## config.mk

```make
export PLATFORM = asap7
export DESIGN_NAME = mult_ora
export DESIGN_NICKNAME = d
export VERILOG_FILES = /design/src/rtl/mult_bist_pkg.sv /design/src/rtl/mult_misr.sv /design/src/rtl/mult_ora.sv
export SDC_FILE = /design/constraint.sdc
export NUM_CORES = 1
export LEC_CHECK = 0
export BUFFER_PORTS_ARGS = -buffer_cell BUFx2_ASAP7_75t_R
export CORE_MARGIN = 2.5
export CORE_UTILIZATION = 40
export CORNER = BC
export CTS_CLUSTER_DIAMETER = 40
export CTS_CLUSTER_SIZE = 28
export DETAILED_ROUTE_END_ITERATION = 12
export PLACE_DENSITY = 0.67
export SYNTH_ARGS = -nofsm -noshare
export SYNTH_HDL_FRONTEND = slang
export SYNTH_HIERARCHICAL = 1
export SYNTH_MINIMUM_KEEP_SIZE = 0
export SYNTH_SLANG_ARGS = --single-unit
```

## constraint.sdc

```tcl
# times in ps, capacitances in fF
create_clock -name clk -period 218 [get_ports clk]
set_input_delay 32.7 -clock clk [delete_from_list [all_inputs] [get_ports clk]]
set_output_delay 32.7 -clock clk [all_outputs]
set_load 5 [all_outputs]
```

## src/rtl/mult_bist_pkg.sv

```systemverilog
// Shared definitions for the Booth multiplier BIST path: ORA state encoding and
// default MISR/product geometry also used by the pattern generator.
package mult_bist_pkg;

    localparam int          DEF_PROD_W = 8;
    localparam int          DEF_SIG_W  = 16;
    localparam logic [15:0] DEF_POLY   = 16'h1021;
    localparam logic [15:0] DEF_SEED   = 16'hFFFF;

    typedef enum logic [1:0] {
        IDLE,
        ISSUE,
        WAIT,
        DONE
    } ora_state_t;

endpackage

```

## src/rtl/mult_misr.sv

```systemverilog
// Multiple-input signature register: Galois-style shift with polynomial feedback,
// product XORed into the low bits on every enabled cycle.
module mult_misr
    import mult_bist_pkg::*;
#(
    parameter int               PROD_W  = DEF_PROD_W,
    parameter int               SIG_W   = DEF_SIG_W,
    parameter logic [SIG_W-1:0] POLY    = SIG_W'(DEF_POLY),
    parameter logic [SIG_W-1:0] RST_VAL = SIG_W'(DEF_SEED)
) (
    input  logic              clk,
    input  logic              rst,
    input  logic              load,
    input  logic              en,
    input  logic [SIG_W-1:0]  seed,
    input  logic [PROD_W-1:0] din,
    output logic [SIG_W-1:0]  sig
);

    logic [SIG_W-1:0] feedback;
    logic [SIG_W-1:0] sig_next;

    always_comb begin
        feedback = sig[SIG_W-1] ? POLY : '0;
        sig_next = {sig[SIG_W-2:0], 1'b0} ^ feedback ^ SIG_W'(din);
    end

    // Load takes priority so a new session always starts from a clean seed.
    always_ff @(posedge clk or posedge rst) begin
        if (rst) begin
            sig <= RST_VAL;
        end else if (load) begin
            sig <= seed;
        end else if (en) begin
            sig <= sig_next;
        end
    end

endmodule

```

## src/rtl/mult_ora.sv

```systemverilog
// Output response analyser for the Booth multiplier BIST: issues one start per
// vector, captures each product into the MISR and compares against a golden value.
module mult_ora
    import mult_bist_pkg::*;
#(
    parameter int               PROD_W    = DEF_PROD_W,
    parameter int               SIG_W     = DEF_SIG_W,
    parameter int               N_VECTORS = 64,
    parameter logic [SIG_W-1:0] POLY      = SIG_W'(DEF_POLY),
    parameter logic [SIG_W-1:0] SEED      = SIG_W'(DEF_SEED),
    parameter logic [SIG_W-1:0] GOLDEN    = '0,
    parameter int               TIMEOUT   = 8
) (
    input  logic              clk,
    input  logic              rst,
    input  logic              test_en,
    input  logic              busy,
    input  logic [PROD_W-1:0] prod,
    output logic              start,
    output logic [SIG_W-1:0]  signature,
    output logic [15:0]       vec_count,
    output logic              done,
    output logic              pass,
    output logic              timeout
);

    localparam int WC_W = $clog2(TIMEOUT + 1);

    ora_state_t       state;
    ora_state_t       state_next;
    logic [WC_W-1:0]  wait_cnt;
    logic [15:0]      vec_count_r;
    logic             timeout_r;
    logic             session_start;
    logic             capture;
    logic             timed_out;
    logic             last_vec;

    assign last_vec = (vec_count_r + 16'd1) == 16'(N_VECTORS);

    // Abort has priority over capture and timeout; busy is stale while wait_cnt is 0.
    always_comb begin
        state_next    = state;
        start         = 1'b0;
        done          = 1'b0;
        session_start = 1'b0;
        capture       = 1'b0;
        timed_out     = 1'b0;
        case (state)
            IDLE: begin
                if (test_en) begin
                    session_start = 1'b1;
                    state_next    = ISSUE;
                end
            end
            ISSUE: begin
                start      = 1'b1;
                state_next = test_en ? WAIT : IDLE;
            end
            WAIT: begin
                if (!test_en) begin
                    state_next = IDLE;
                end else if ((wait_cnt != '0) && !busy) begin
                    capture    = 1'b1;
                    state_next = last_vec ? DONE : ISSUE;
                end else if (wait_cnt == WC_W'(TIMEOUT - 1)) begin
                    timed_out  = 1'b1;
                    state_next = DONE;
                end
            end
            DONE: begin
                done = 1'b1;
                if (!test_en) begin
                    state_next = IDLE;
                end
            end
            default: state_next = IDLE;
        endcase
    end

    always_ff @(posedge clk or posedge rst) begin
        if (rst) begin
            state       <= IDLE;
            wait_cnt    <= '0;
            vec_count_r <= '0;
            timeout_r   <= 1'b0;
        end else begin
            state <= state_next;
            if (state == ISSUE) begin
                wait_cnt <= '0;
            end else if (state == WAIT) begin
                wait_cnt <= wait_cnt + WC_W'(1);
            end
            if (session_start) begin
                vec_count_r <= '0;
                timeout_r   <= 1'b0;
            end else if (capture) begin
                vec_count_r <= vec_count_r + 16'd1;
            end
            if (timed_out) begin
                timeout_r <= 1'b1;
            end
        end
    end

    mult_misr #(
        .PROD_W  (PROD_W),
        .SIG_W   (SIG_W),
        .POLY    (POLY),
        .RST_VAL (SEED)
    ) u_misr (
        .clk  (clk),
        .rst  (rst),
        .load (session_start),
        .en   (capture),
        .seed (SEED),
        .din  (prod),
        .sig  (signature)
    );

    assign vec_count = vec_count_r;
    assign timeout   = timeout_r;
    assign pass      = done && (signature == GOLDEN) && !timeout_r;

endmodule

```

## asap7_excerpts/config.mk

```make
# From asap7/config.mk (excerpt)
# The design's config.mk overrides what is set with ?=.
export DONT_USE_CELLS          = *x1p*_ASAP7* *xp*_ASAP7*
export DONT_USE_CELLS          += SDF* ICG*
export MIN_ROUTING_LAYER       ?= M2
export MIN_CLK_ROUTING_LAYER   ?= M4
export MAX_ROUTING_LAYER       ?= M7
```

## asap7_excerpts/tech.lef

```lef
# From asap7/lef/asap7_tech_1x_201209.lef (excerpt)
LAYER M1
  TYPE ROUTING ;
  DIRECTION VERTICAL ;
  PITCH 0.036 ;
  WIDTH 0.018 ;
END M1
LAYER M2
  TYPE ROUTING ;
  DIRECTION HORIZONTAL ;
  WIDTH 0.018 ;
  PITCH 0.045 0.036 ;
END M2
LAYER M3
  TYPE ROUTING ;
  DIRECTION VERTICAL ;
  PITCH 0.036 ;
  WIDTH 0.018 ;
END M3
LAYER M4
  TYPE ROUTING ;
  DIRECTION HORIZONTAL ;
  PITCH 0.048 ;
  WIDTH 0.024 ;
END M4
LAYER M5
  TYPE ROUTING ;
  DIRECTION VERTICAL ;
  PITCH 0.048 ;
  WIDTH 0.024 ;
END M5
LAYER M6
  TYPE ROUTING ;
  DIRECTION HORIZONTAL ;
  PITCH 0.064 ;
  WIDTH 0.032 ;
END M6
LAYER M7
  TYPE ROUTING ;
  DIRECTION VERTICAL ;
  PITCH 0.064 ;
  WIDTH 0.032 ;
  TYPE ROUTING ;
  DIRECTION VERTICAL ;
END M7
# From asap7/lef/asap7sc7p5t_28_R_1x_220121a.lef (excerpt)
SITE asap7sc7p5t
  CLASS CORE ;
  SIZE 0.054 BY 0.270 ;
END asap7sc7p5t
```

## asap7_excerpts/setRC.tcl

```tcl
# From asap7/setRC.tcl (excerpt)
# Resistance in kohm and capacitance in fF, per um of wire. Final timing uses extracted values instead.
set_layer_rc -layer M2 -resistance 4.62311E-02 -capacitance 1.84542E-01
set_layer_rc -layer M3 -resistance 3.63251E-02 -capacitance 1.53955E-01
set_layer_rc -layer M4 -resistance 2.03083E-02 -capacitance 1.89434E-01
set_layer_rc -layer M5 -resistance 1.93005E-02 -capacitance 1.71593E-01
set_layer_rc -layer M6 -resistance 1.18619E-02 -capacitance 1.76146E-01
set_layer_rc -layer M7 -resistance 1.25311E-02 -capacitance 1.47030E-01
set_wire_rc -signal -resistance 3.23151E-02 -capacitance 1.73323E-01
set_wire_rc -clock -resistance 5.13971E-02 -capacitance 1.44549E-01
```

## asap7_excerpts/cells.lib

```liberty
/* Excerpt of the cell library that the flow read, with its values unchanged. Cells: for some kinds
   of gate, the type with the most instances after synthesis of run 1. Some cells of the worst setup
   path after synthesis of run 1 are included. Some of that path's arcs have their delay table, in
   full. Further tables are examples, with their first few index points only. Units and nominal
   conditions, the same in each file, are given once. Everything else is left out. */
/* asap7/lib/NLDM/asap7sc7p5t_AO_RVT_FF_nldm_211120.lib.gz */
library (asap7sc7p5t_AO_RVT_FF_nldm_211120) {
  delay_model : table_lookup;
  capacitive_load_unit (1,ff);
  leakage_power_unit : "1pW";
  time_unit : "1ps";
  voltage_unit : "1V";
  nom_temperature : 0;
  nom_voltage : 0.77;
  operating_conditions (PVT_0P77V_0C) {
    process : 1;
    temperature : 0;
    voltage : 0.77;
  }
  power_lut_template (power_template_7x7_x1) {
    variable_1 : input_transition_time;
    variable_2 : total_output_net_capacitance;
  }
  cell (AO21x1_ASAP7_75t_R) {
    area : 0.08748;
    leakage_power () {
      value : 82.0151;
    }
    pin (Y) {
      direction : output;
      function : "(A1 * A2) + (B)";
      max_capacitance : 46.08;
      internal_power () {
        related_pin : "B";
        when : "(!A1 * !A2)";
        rise_power (power_template_7x7_x1) {
          index_1 ("5, 10, 20");
          index_2 ("0.72, 1.44, 2.88");
          values ( \
            "0.124563, 0.130423, 0.135505", \
            "0.118582, 0.123404, 0.128664", \
            "0.11508, 0.119451, 0.125006" \
          );
        }
      }
    }
    pin (A1) {
      direction : input;
      capacitance : 0.620008;
    }
    pin (A2) {
      direction : input;
      capacitance : 0.634173;
    }
    pin (B) {
      direction : input;
      capacitance : 0.634463;
    }
  }
}
/* asap7/lib/NLDM/asap7sc7p5t_INVBUF_RVT_FF_nldm_220122.lib.gz */
library (asap7sc7p5t_INVBUF_RVT_FF_nldm_211120) {
  lu_table_template (delay_template_7x7_x1) {
    variable_1 : input_net_transition;
    variable_2 : total_output_net_capacitance;
  }
  cell (BUFx6f_ASAP7_75t_R) {
    area : 0.1458;
    pin (Y) {
      direction : output;
      function : "A";
      max_capacitance : 184.32;
      timing () {
        related_pin : "A";
        timing_sense : positive_unate;
        timing_type : combinational;
        cell_rise (delay_template_7x7_x1) {
          index_1 ("5, 10, 20, 40, 80, 160, 320");
          index_2 ("2.88, 5.76, 11.52, 23.04, 46.08, 92.16, 184.32");
          values ( \
            "11.1796, 12.8783, 15.8158, 21.211, 31.6714, 52.4367, 93.878", \
            "12.7552, 14.4453, 17.3573, 22.7503, 33.1754, 54.0266, 95.4381", \
            "15.2904, 17.0001, 19.9247, 25.3504, 35.7968, 56.5456, 97.9057", \
            "18.7636, 20.5212, 23.5191, 28.9429, 39.4394, 60.216, 101.649", \
            "23.2679, 25.1298, 28.2278, 33.6601, 44.03, 64.9119, 106.453", \
            "28.7549, 30.8306, 34.1025, 39.6278, 50.11, 70.8639, 112.367", \
            "34.8474, 37.2272, 40.9109, 46.8083, 57.3144, 77.7961, 119.399" \
          );
        }
      }
    }
    pin (A) {
      direction : input;
      capacitance : 1.33316;
    }
  }
  cell (INVx1_ASAP7_75t_R) {
    area : 0.04374;
    leakage_power () {
      value : 32.6162;
    }
    pin (Y) {
      direction : output;
      function : "!A";
      max_capacitance : 46.08;
      timing () {
        related_pin : "A";
        timing_sense : negative_unate;
        timing_type : combinational;
        cell_rise (delay_template_7x7_x1) {
          index_1 ("5, 10, 20, 40, 80, 160, 320");
          index_2 ("0.72, 1.44, 2.88, 5.76, 11.52, 23.04, 46.08");
          values ( \
            "5.14806, 7.10554, 10.9386, 18.4988, 33.611, 63.8098, 124.057", \
            "6.61307, 8.77241, 12.5882, 20.1878, 35.2695, 65.3812, 125.717", \
            "8.68634, 11.5546, 16.0743, 23.6779, 38.7117, 68.7532, 129.057", \
            "11.5826, 15.3862, 21.4407, 30.6086, 45.8807, 76.0423, 136.01", \
            "15.5679, 20.7902, 28.861, 41.2033, 59.6935, 89.9615, 149.886", \
            "21.3729, 28.3053, 39.0587, 55.8996, 80.5968, 117.616, 178.899", \
            "30.1036, 39.2435, 53.6985, 75.924, 109.691, 159.007, 233.942" \
          );
        }
      }
    }
    pin (A) {
      direction : input;
      capacitance : 0.683716;
    }
  }
}
/* asap7/lib/NLDM/asap7sc7p5t_SIMPLE_RVT_FF_nldm_211120.lib.gz */
library (asap7sc7p5t_SIMPLE_RVT_FF_nldm_250407) {
  cell (AND2x2_ASAP7_75t_R) {
    area : 0.08748;
    cell_leakage_power : 91.3895;
    leakage_power () {
      value : 91.3895;
    }
    pin (Y) {
      direction : output;
      function : "(A * B)";
      max_capacitance : 92.16;
    }
    pin (A) {
      direction : input;
      capacitance : 0.565527;
    }
    pin (B) {
      direction : input;
      capacitance : 0.577011;
    }
  }
}
/* asap7/lib/NLDM/asap7sc7p5t_SEQ_RVT_FF_nldm_220123.lib */
library (asap7sc7p5t_SEQ_RVT_FF_nldm_220123) {
  power_lut_template (passive_power_template_7x1) {
    variable_1 : input_transition_time;
  }
  cell (DFFASRHQNx1_ASAP7_75t_R) {
    area : 0.37908;
    leakage_power () {
      value : 190.671;
    }
    pin (QN) {
      direction : output;
      function : "IQN";
      max_capacitance : 46.08;
    }
    pin (CLK) {
      direction : input;
      capacitance : 0.503152;
      internal_power () {
        when : "(!D * !RESETN * !SETN * !QN)";
        rise_power (passive_power_template_7x1) {
          index_1 ("5, 10");
          values ( \
            "0.3345, 0.32966" \
          );
        }
      }
    }
    pin (D) {
      direction : input;
      capacitance : 0.623429;
    }
    pin (RESETN) {
      direction : input;
      capacitance : 0.802909;
    }
    pin (SETN) {
      direction : input;
      capacitance : 1.16446;
    }
    ff (IQN,IQNN) {
      clear : "!SETN";
      clocked_on : "CLK";
      next_state : "!D";
      preset : "!RESETN";
    }
  }
}
```

* Use of the excerpt's cells after synthesis of run 1
Cells by type:
- INVx1 | number 47, total area 2.056 sq um
- DFFASRHQNx1 | number 39, total area 14.784 sq um
- AO21x1 | number 32, total area 2.799 sq um
- AND2x2 | number 13, total area 1.137 sq um
- BUFx6f | number 3, total area 0.437 sq um
- other types (30) | number 129, total area 14.172 sq um
- total | number 263, total area 35.386 sq um

* Cell delays on the worst setup path before layout of run 1
No wires, ideal clock.
Launch: kind register to register, clock arrival at the launching flip-flop 0.0 ps
Arcs:
- DFFASRHQNx1 | pins CLK to QN, edges rise to fall, input slew 0.0 ps, fanout 6, load 4.20 fF, cell delay 49.7 ps, arrival at the output 49.7 ps
- AND4x1 | pins A to Y, edges fall to fall, input slew 33.1 ps, fanout 2, load 1.66 fF, cell delay 19.2 ps, arrival at the output 68.9 ps
- OR5x1 | pins E to Y, edges fall to fall, input slew 11.1 ps, fanout 4, load 2.56 fF, cell delay 39.7 ps, arrival at the output 108.6 ps
- INVx1 | pins A to Y, edges fall to rise, input slew 21.0 ps, fanout 8, load 5.42 fF, cell delay 23.1 ps, arrival at the output 131.7 ps
- BUFx4f | pins A to Y, edges rise to rise, input slew 35.4 ps, fanout 10, load 6.86 fF, cell delay 22.4 ps, arrival at the output 154.1 ps
- BUFx6f | pins A to Y, edges rise to rise, input slew 14.1 ps, fanout 8, load 8.10 fF, cell delay 16.7 ps, arrival at the output 170.8 ps
- BUFx6f | pins A to Y, edges rise to rise, input slew 11.6 ps, fanout 10, load 6.86 fF, cell delay 15.4 ps, arrival at the output 186.2 ps
- NAND2x1 | pins B to Y, edges rise to fall, input slew 10.3 ps, fanout 1, load 0.43 fF, cell delay 5.5 ps, arrival at the output 191.7 ps
- OA211x2 | pins B to Y, edges fall to fall, input slew 6.8 ps, fanout 1, load 0.64 fF, cell delay 24.5 ps, arrival at the output 216.2 ps
- AO21x2 | pins B to Y, edges fall to fall, input slew 9.2 ps, fanout 1, load 0.62 fF, cell delay 17.7 ps, arrival at the output 233.9 ps
At the end point: arrival 233.9 ps, required time 212.8 ps, setup slack -21.1 ps

==> results of run 1 <==
==> registers in the layout, indices dropped and copies added (netlist names) <==
name,count
timeout,1
wait_cnt,4
vec_count,16
u_misr/sig,16
state,2
==> worst max-delay path, cell delays in order (launching register included) <==
cell	delay [ps]
DFFASRHQNx1	46
INVx1	12
OR4x1	28
OR5x1	27
OR5x1	32
INVx1	7
BUFx3	16
==> how the worst min path moves through the flow <==
stage	end	slack (ps)	cells past startpoint
floorplan	timeout	38	1
global placement	timeout	40	1
detailed placement	timeout	40	1
CTS	state[0]	14	2
global route	state[0]	13	2
finish	state[0]	16	2
==> stage by stage <==
| stage | util (%) | TNS, ps | hold WS [ps] |
|---|---|---|---|
| floorplan | - | -108 | 38.2 |
| global route | 53.1 | -29.3 | 13.5 |
| detailed placement | 51.5 | 0 | 40.3 |
| finish | 53.1 | -22.5 | 16.1 |
| global placement | 51.5 | 0 | 39.6 |
| CTS | 53.0 | -26.9 | 14.5 |
==> final cells by class <==
cell class,instances,area (sq um),share of cell area [%]
timing repair buffer,78,6.33,13.9
tie,55,2.41,5.28
clock inverter,1,0.0729,0.160
inverter,48,2.20,4.83
multi-input combinational,163,17.0,37.4
clock buffer,7,0.773,1.70
sequential,39,14.8,32.4
tap,68,1.98,4.35
==> repair_timing <==
| item | CTS | global route |
|---|---|---|
| setup buffers | 5 | 1 |
| setup endpoints to repair | 1 | 1 |
| pin swaps | 5 | 1 |
| gates resized for setup | 1 | 1 |
==> routing by layer <==
metal	up-vias	GRT usage, %	share of wire, %
M7	-	0	0
M3	141	9.27	49
M5	0	1.26	2.5
M1	1092	-	-
M4	29	1.79	9.0
M6	0	0	0
M2	1494	10.5	39
==> cells by family after synthesis <==
kind of cell | after synthesis
xor gates and xnor gates | 10
buffers and inverters | 59
AOI/OAI and AO/OA | 76
other | 2
DFF | 39
and+or+nand+nor | 77
==> where the power goes <==
part / total (mW) / internal [mW] / switching (mW)
logic: 0.649 / 0.310 / 0.339
clock network: 0.176 / 0.0853 / 0.0908
registers: 0.355 / 0.307 / 0.0480
total: 1.18 / 0.703 / 0.478
==> cell usage in the layout (no fill, tap or decap) <==
cell / netlist / final
BUFx2: 2 / 51
OR3x1: 8 / 8
BUFx6f: 3 / 3
OA21x2: 10 / 10
AND3x1: 7 / 7
OR3x2: 1 / 1
OR5x2: 1 / 1
AND2x2: 13 / 13
OR2x4: 1 / 1
INVx3: 0 / 1
NAND2x1: 13 / 13
AO21x1: 32 / 32
AO21x2: 2 / 2
INVx6: 1 / 1
TIEHIx1: 2 / 55
INVx1: 47 / 45
BUFx12: 0 / 1
OAI21x1: 8 / 8
OAI22x1: 1 / 1
AND4x1: 5 / 5
OA22x2: 8 / 8
AO22x1: 1 / 1
OR5x1: 6 / 6
OR4x1: 7 / 7
OA211x2: 10 / 10
AO32x1: 2 / 2
AOI21x1: 1 / 1
OR2x2: 7 / 7
DFFASRHQNx1: 39 / 39
NAND3x1: 1 / 1
INVx2: 0 / 2
BUFx8: 0 / 1
BUFx3: 4 / 29
AO31x2: 1 / 1
NOR2x1: 6 / 6
XNOR2x2: 10 / 10
AND5x1: 1 / 1
==> run metrics, run 1 <==
outcome=finished, violations left; violated checks=negative setup slack; CTS tree=built; pin count of the biggest net entering global routing=24; Fmax=4160 MHz; DR pass1 iterations=4; sequential area share after synthesis=41.8%; H-Tree Depth=2; CP Capture Type=output port; post-synthesis adder-cell area fraction=0%; LEAKAGE=24.4 nW; P per Cell Area=25900 nW/um^2; XOR/XNOR Fraction of Synth Area=4.53%; nets=402; dpl ws=9.28 ps; Iteration-0 DRC Markers=86; mapped cell area=35.4 sq um; Critical Path AT=208 ps; post-synthesis compound-gate area fraction=23.0%; site row count=34; Final Power=1.18 mW; Hold-fix buffers, CTS=0; Final Hold Vio Count=0; critical path peak fanout=3; Period Utilization, post-route=110%; grt ovf=0; DPL Wire Length=635 microns; root buffer cell=BUFx2; Min-Delay Path Class=in2reg; Synth area leaders=DFFASRHQNx1, AO21x1, INVx1; Layout area overhead=28.8%; reg2reg end=vec_count[3]; Post-synth ARST share=100%; Post-route DRC=0; top cells by count, synth=INVx1, DFFASRHQNx1, AO21x1, AND2x2, NAND2x1; R2R Setup Slk=3 ps; clk buf depth=2; WL M2=313 microns; DP Cell Count=445; skew final=4.26 ps; post-synth top area share=41.8%; Worst-Skew Late Latency=40 ps; first-pass GRT wire length=1300 microns; # port buffers=47; minimum clock period=241 ps; routed vias/inst=6.00; via count=2756; Peak VDD IR=6.34 mV; Worst setup SP type=flip-flop; max cap viols=0; FF-to-FF Start=wait_cnt[3]; gr usage total=4.70%; Final GP Congestion=0.559; worst min-delay path startpoint=test_en; destination of the critical timing path=pass; final cell count without fillers=459; Synth area leader=DFFASRHQNx1; vias in the first global route=2567; post-route setup slack=-22.5 ps; Sink Count=39; routed len/inst=1.75 microns; Critical path origin=u_misr/sig[8]; worst path required time=185 ps; slew margin rel.=55.2%; most common cell in the synthesized netlist=INVx1; Yosys warnings=33; post-synthesis simple-gate area fraction=20.6%; Worst-Margin Slew=143 ps; design area=45.6 sq um; predominant post-synthesis flop cell=DFFASRHQNx1; Die H=14.4 microns; FF+latch count, synth=39; main combinational cell family by area after synthesis=compound AO/OA/AOI/OAI gates; Final Setup Violations=1; clk slew on worst S/H paths=27 ps; number of library cell types mapped by synthesis=35; IO Pins=48; FF-to-FF path depth=6; full die area=208 sq um; Num CTS Buffers=5; Filler Cells Inserted=497; Antenna Nets Post-Route=0; M3 WL=394 microns; RSZ-0062 raised after global routing=true; ant diodes=0; Crit Path Class=reg2out; core area=85.8 sq um; M4 WL post-DR=72 microns; cells after synthesis=263; DP Area=44.2 sq um; die width=14.4 microns; layout cell share with drive strength beyond 1=39.1%; Final Max Slew Viols=0; Syn Area/Cell=0.135 sq um; initial core utilization=41.3%; drt total wl=801 microns
No activity file was read; power rests on OpenSTA's default activity.
==> inputs of run 2 (changes only) <==
--- a/config.mk
+++ b/config.mk
@@ -6,6 +6,7 @@
 export NUM_CORES = 1
 export LEC_CHECK = 0
 export BUFFER_PORTS_ARGS = -buffer_cell BUFx2_ASAP7_75t_R
+export CORE_ASPECT_RATIO = 0.75
 export CORE_MARGIN = 2.5
 export CORE_UTILIZATION = 40
 export CORNER = BC
==> run 2 against run 1 <==
The run still ends with negative setup slack unresolved. Register-to-register slack barely moved. Sequential power is 2% higher. Die area up 0.47%. Utilization grew 0.70 points. Flip-flop and latch count unchanged. Combinational power is 0.6% higher. Clock skew is 2.1 ps lower. Wire length up 1.2%. Hold slack better by 0.16 ps. Via count is 2.6% higher.
==> run metrics, run 2 (synthesis results as in run 1) <==
post-route setup slack=-24.3 ps (-1.74 ps); clk slew on worst S/H paths=17 ps (-10 ps); Period Utilization, post-route=111% (+0.80 points); DP Area=43.7 sq um (-0.99%); first-pass GRT wire length=1320 microns (+1.9%); core area=84.6 sq um (-1.4%); skew final=2.19 ps (-2.08 ps); final cell count without fillers=451 (-1.7%); Min-Delay Path Class=in2reg; violated checks=negative setup slack; Final Max Slew Viols=0 (unchanged); routed vias/inst=6.27 (+4.4%); Final GP Congestion=0.558 (about the same); routed len/inst=1.80 microns (+3.0%); nets=404 (+0.50%); minimum clock period=242 ps (+1.74 ps); via count=2828 (+2.6%); RSZ-0062 raised after global routing=true; Fmax=4130 MHz (-0.72%); most frequent cell on the critical path=OR5x1; Critical Path AT=210 ps (+2 ps); Num CTS Buffers=5 (unchanged); P per Cell Area=26500 nW/um^2 (+2.3%); most common cell after layout, fill and taps aside=TIEHIx1; critical path peak fanout=2 (-1); Die H=13.1 microns (-8.7%); Worst-Margin Slew=143 ps (-0.581 ps); slew margin rel.=55.4% (+0.18 points); Crit Path Class=reg2out; H-Tree Depth=2 (unchanged); die width=15.9 microns (+10%); dpl ws=8.41 ps (-0.861 ps); clk buf depth=2 (unchanged); CP Capture Type=output port; Peak VDD IR=9.04 mV (+42%); DP Cell Count=434 (-2.5%); drt total wl=811 microns (+1.2%); DPL Wire Length=638 microns (+0.50%); Iteration-0 DRC Markers=64 (-26%); Final Hold Vio Count=0 (unchanged); vias in the first global route=2535 (-1.2%); CP Cell Sequence=INVx2 -> OR4x1 -> OR5x1 -> OR5x1 -> INVx1 -> BUFx3; slowest CP cell=DFFASRHQNx1; outcome=finished, violations left; commonest non-fill, non-tap cells in the layout=TIEHIx1, BUFx2, INVx1; Antenna Nets Post-Route=0 (unchanged); Layout area overhead=28.7% (about the same); full die area=208 sq um (+0.47%); initial core utilization=41.8% (+0.58 points); Worst-Skew Late Latency=42 ps (+2 ps); Worst setup SP type=flip-flop; LEAKAGE=24.6 nW (+0.83%); site row count=29 (-15%); gr usage total=4.83% (+0.13 points); ant diodes=0 (unchanged); grt ovf=0 (unchanged); Final Power=1.21 mW (+2.2%); CTS tree=built; Worst path max stage delay=49 ps (+3 ps); pin count of the biggest net entering global routing=24 (unchanged); root buffer cell=BUFx4; design area=45.5 sq um (about the same); IO Pins=48 (unchanged); Sink Count=39 (unchanged); # port buffers=47 (unchanged); layout cell share with drive strength beyond 1=40.2% (+1.1 points); Post-route DRC=0 (unchanged); max cap viols=0 (unchanged); Final Setup Violations=1 (unchanged); DR pass1 iterations=3 (-1); worst path required time=185 ps (about the same)
-- run 2: area by class of cell --
cell class              instances  area (sq um)
well taps                      58          1.69
fillers                       491          39.0
repair buffers                 80          6.44
inverters                      48          2.25
tie cells                      55          2.41
clock buffers                   8         0.933
flip-flops and latches         39          14.8
multi-input cells             163          17.0
-- run 2: final timing paths --
check | slack (ps) | depth (start not counted) | endpoint | startpoint
setup / recovery | -24 | 6 | pass | u_misr/sig[3]
hold / removal | 16 | 2 | state[0] | test_en
setup reg to reg | 5 | 6 | vec_count[3] | wait_cnt[3]
hold reg to reg | 40 | 1 | timeout | timeout
max in group asynchronous | 141 | 2 | u_misr/sig[3] | rst
min in group asynchronous | 24 | 2 | vec_count[1] | rst
-- run 2: critical path: cells and delay by family (launching register included) --
kind / cells / cell delay, ps
buf+inv: 3 / 31
simple gates: 3 / 86
flops: 1 / 49
-- run 2: stage by stage --
step | util (%) | TNS (ps) | hold slack (ps)
5_1_grt | 53.8 | -28.8 | 14.3
6_report | 53.8 | -24.3 | 16.3
2_1_floorplan | - | -108 | 38.2
3_5_place_dp | 51.7 | 0 | 39.9
4_1_cts | 53.8 | -23.1 | 14.9
3_3_place_gp | 51.7 | 0 | 39.6
-- run 2: report_power, final --
part,switching (mW),total (mW),internal (mW)
combinational,0.338,0.653,0.315
clock,0.0888,0.191,0.102
sequential,0.0544,0.363,0.308
total,0.481,1.21,0.725
-- run 2: layer usage --
metal	global-route usage [%]	up-vias	wire length (microns)
M3	8.83	189	369
M2	11.5	1500	318
M7	0	-	0
M4	1.77	41	91
M6	0	0	0
M1	-	1096	-
M5	1.50	2	31
-- run 2: timing repair --
action	4_1_cts	5_1_grt
pin swaps	4	0
setup buffers	9	0
gates resized for setup	4	1
setup endpoints to repair	1	1
hold buffers	0	0
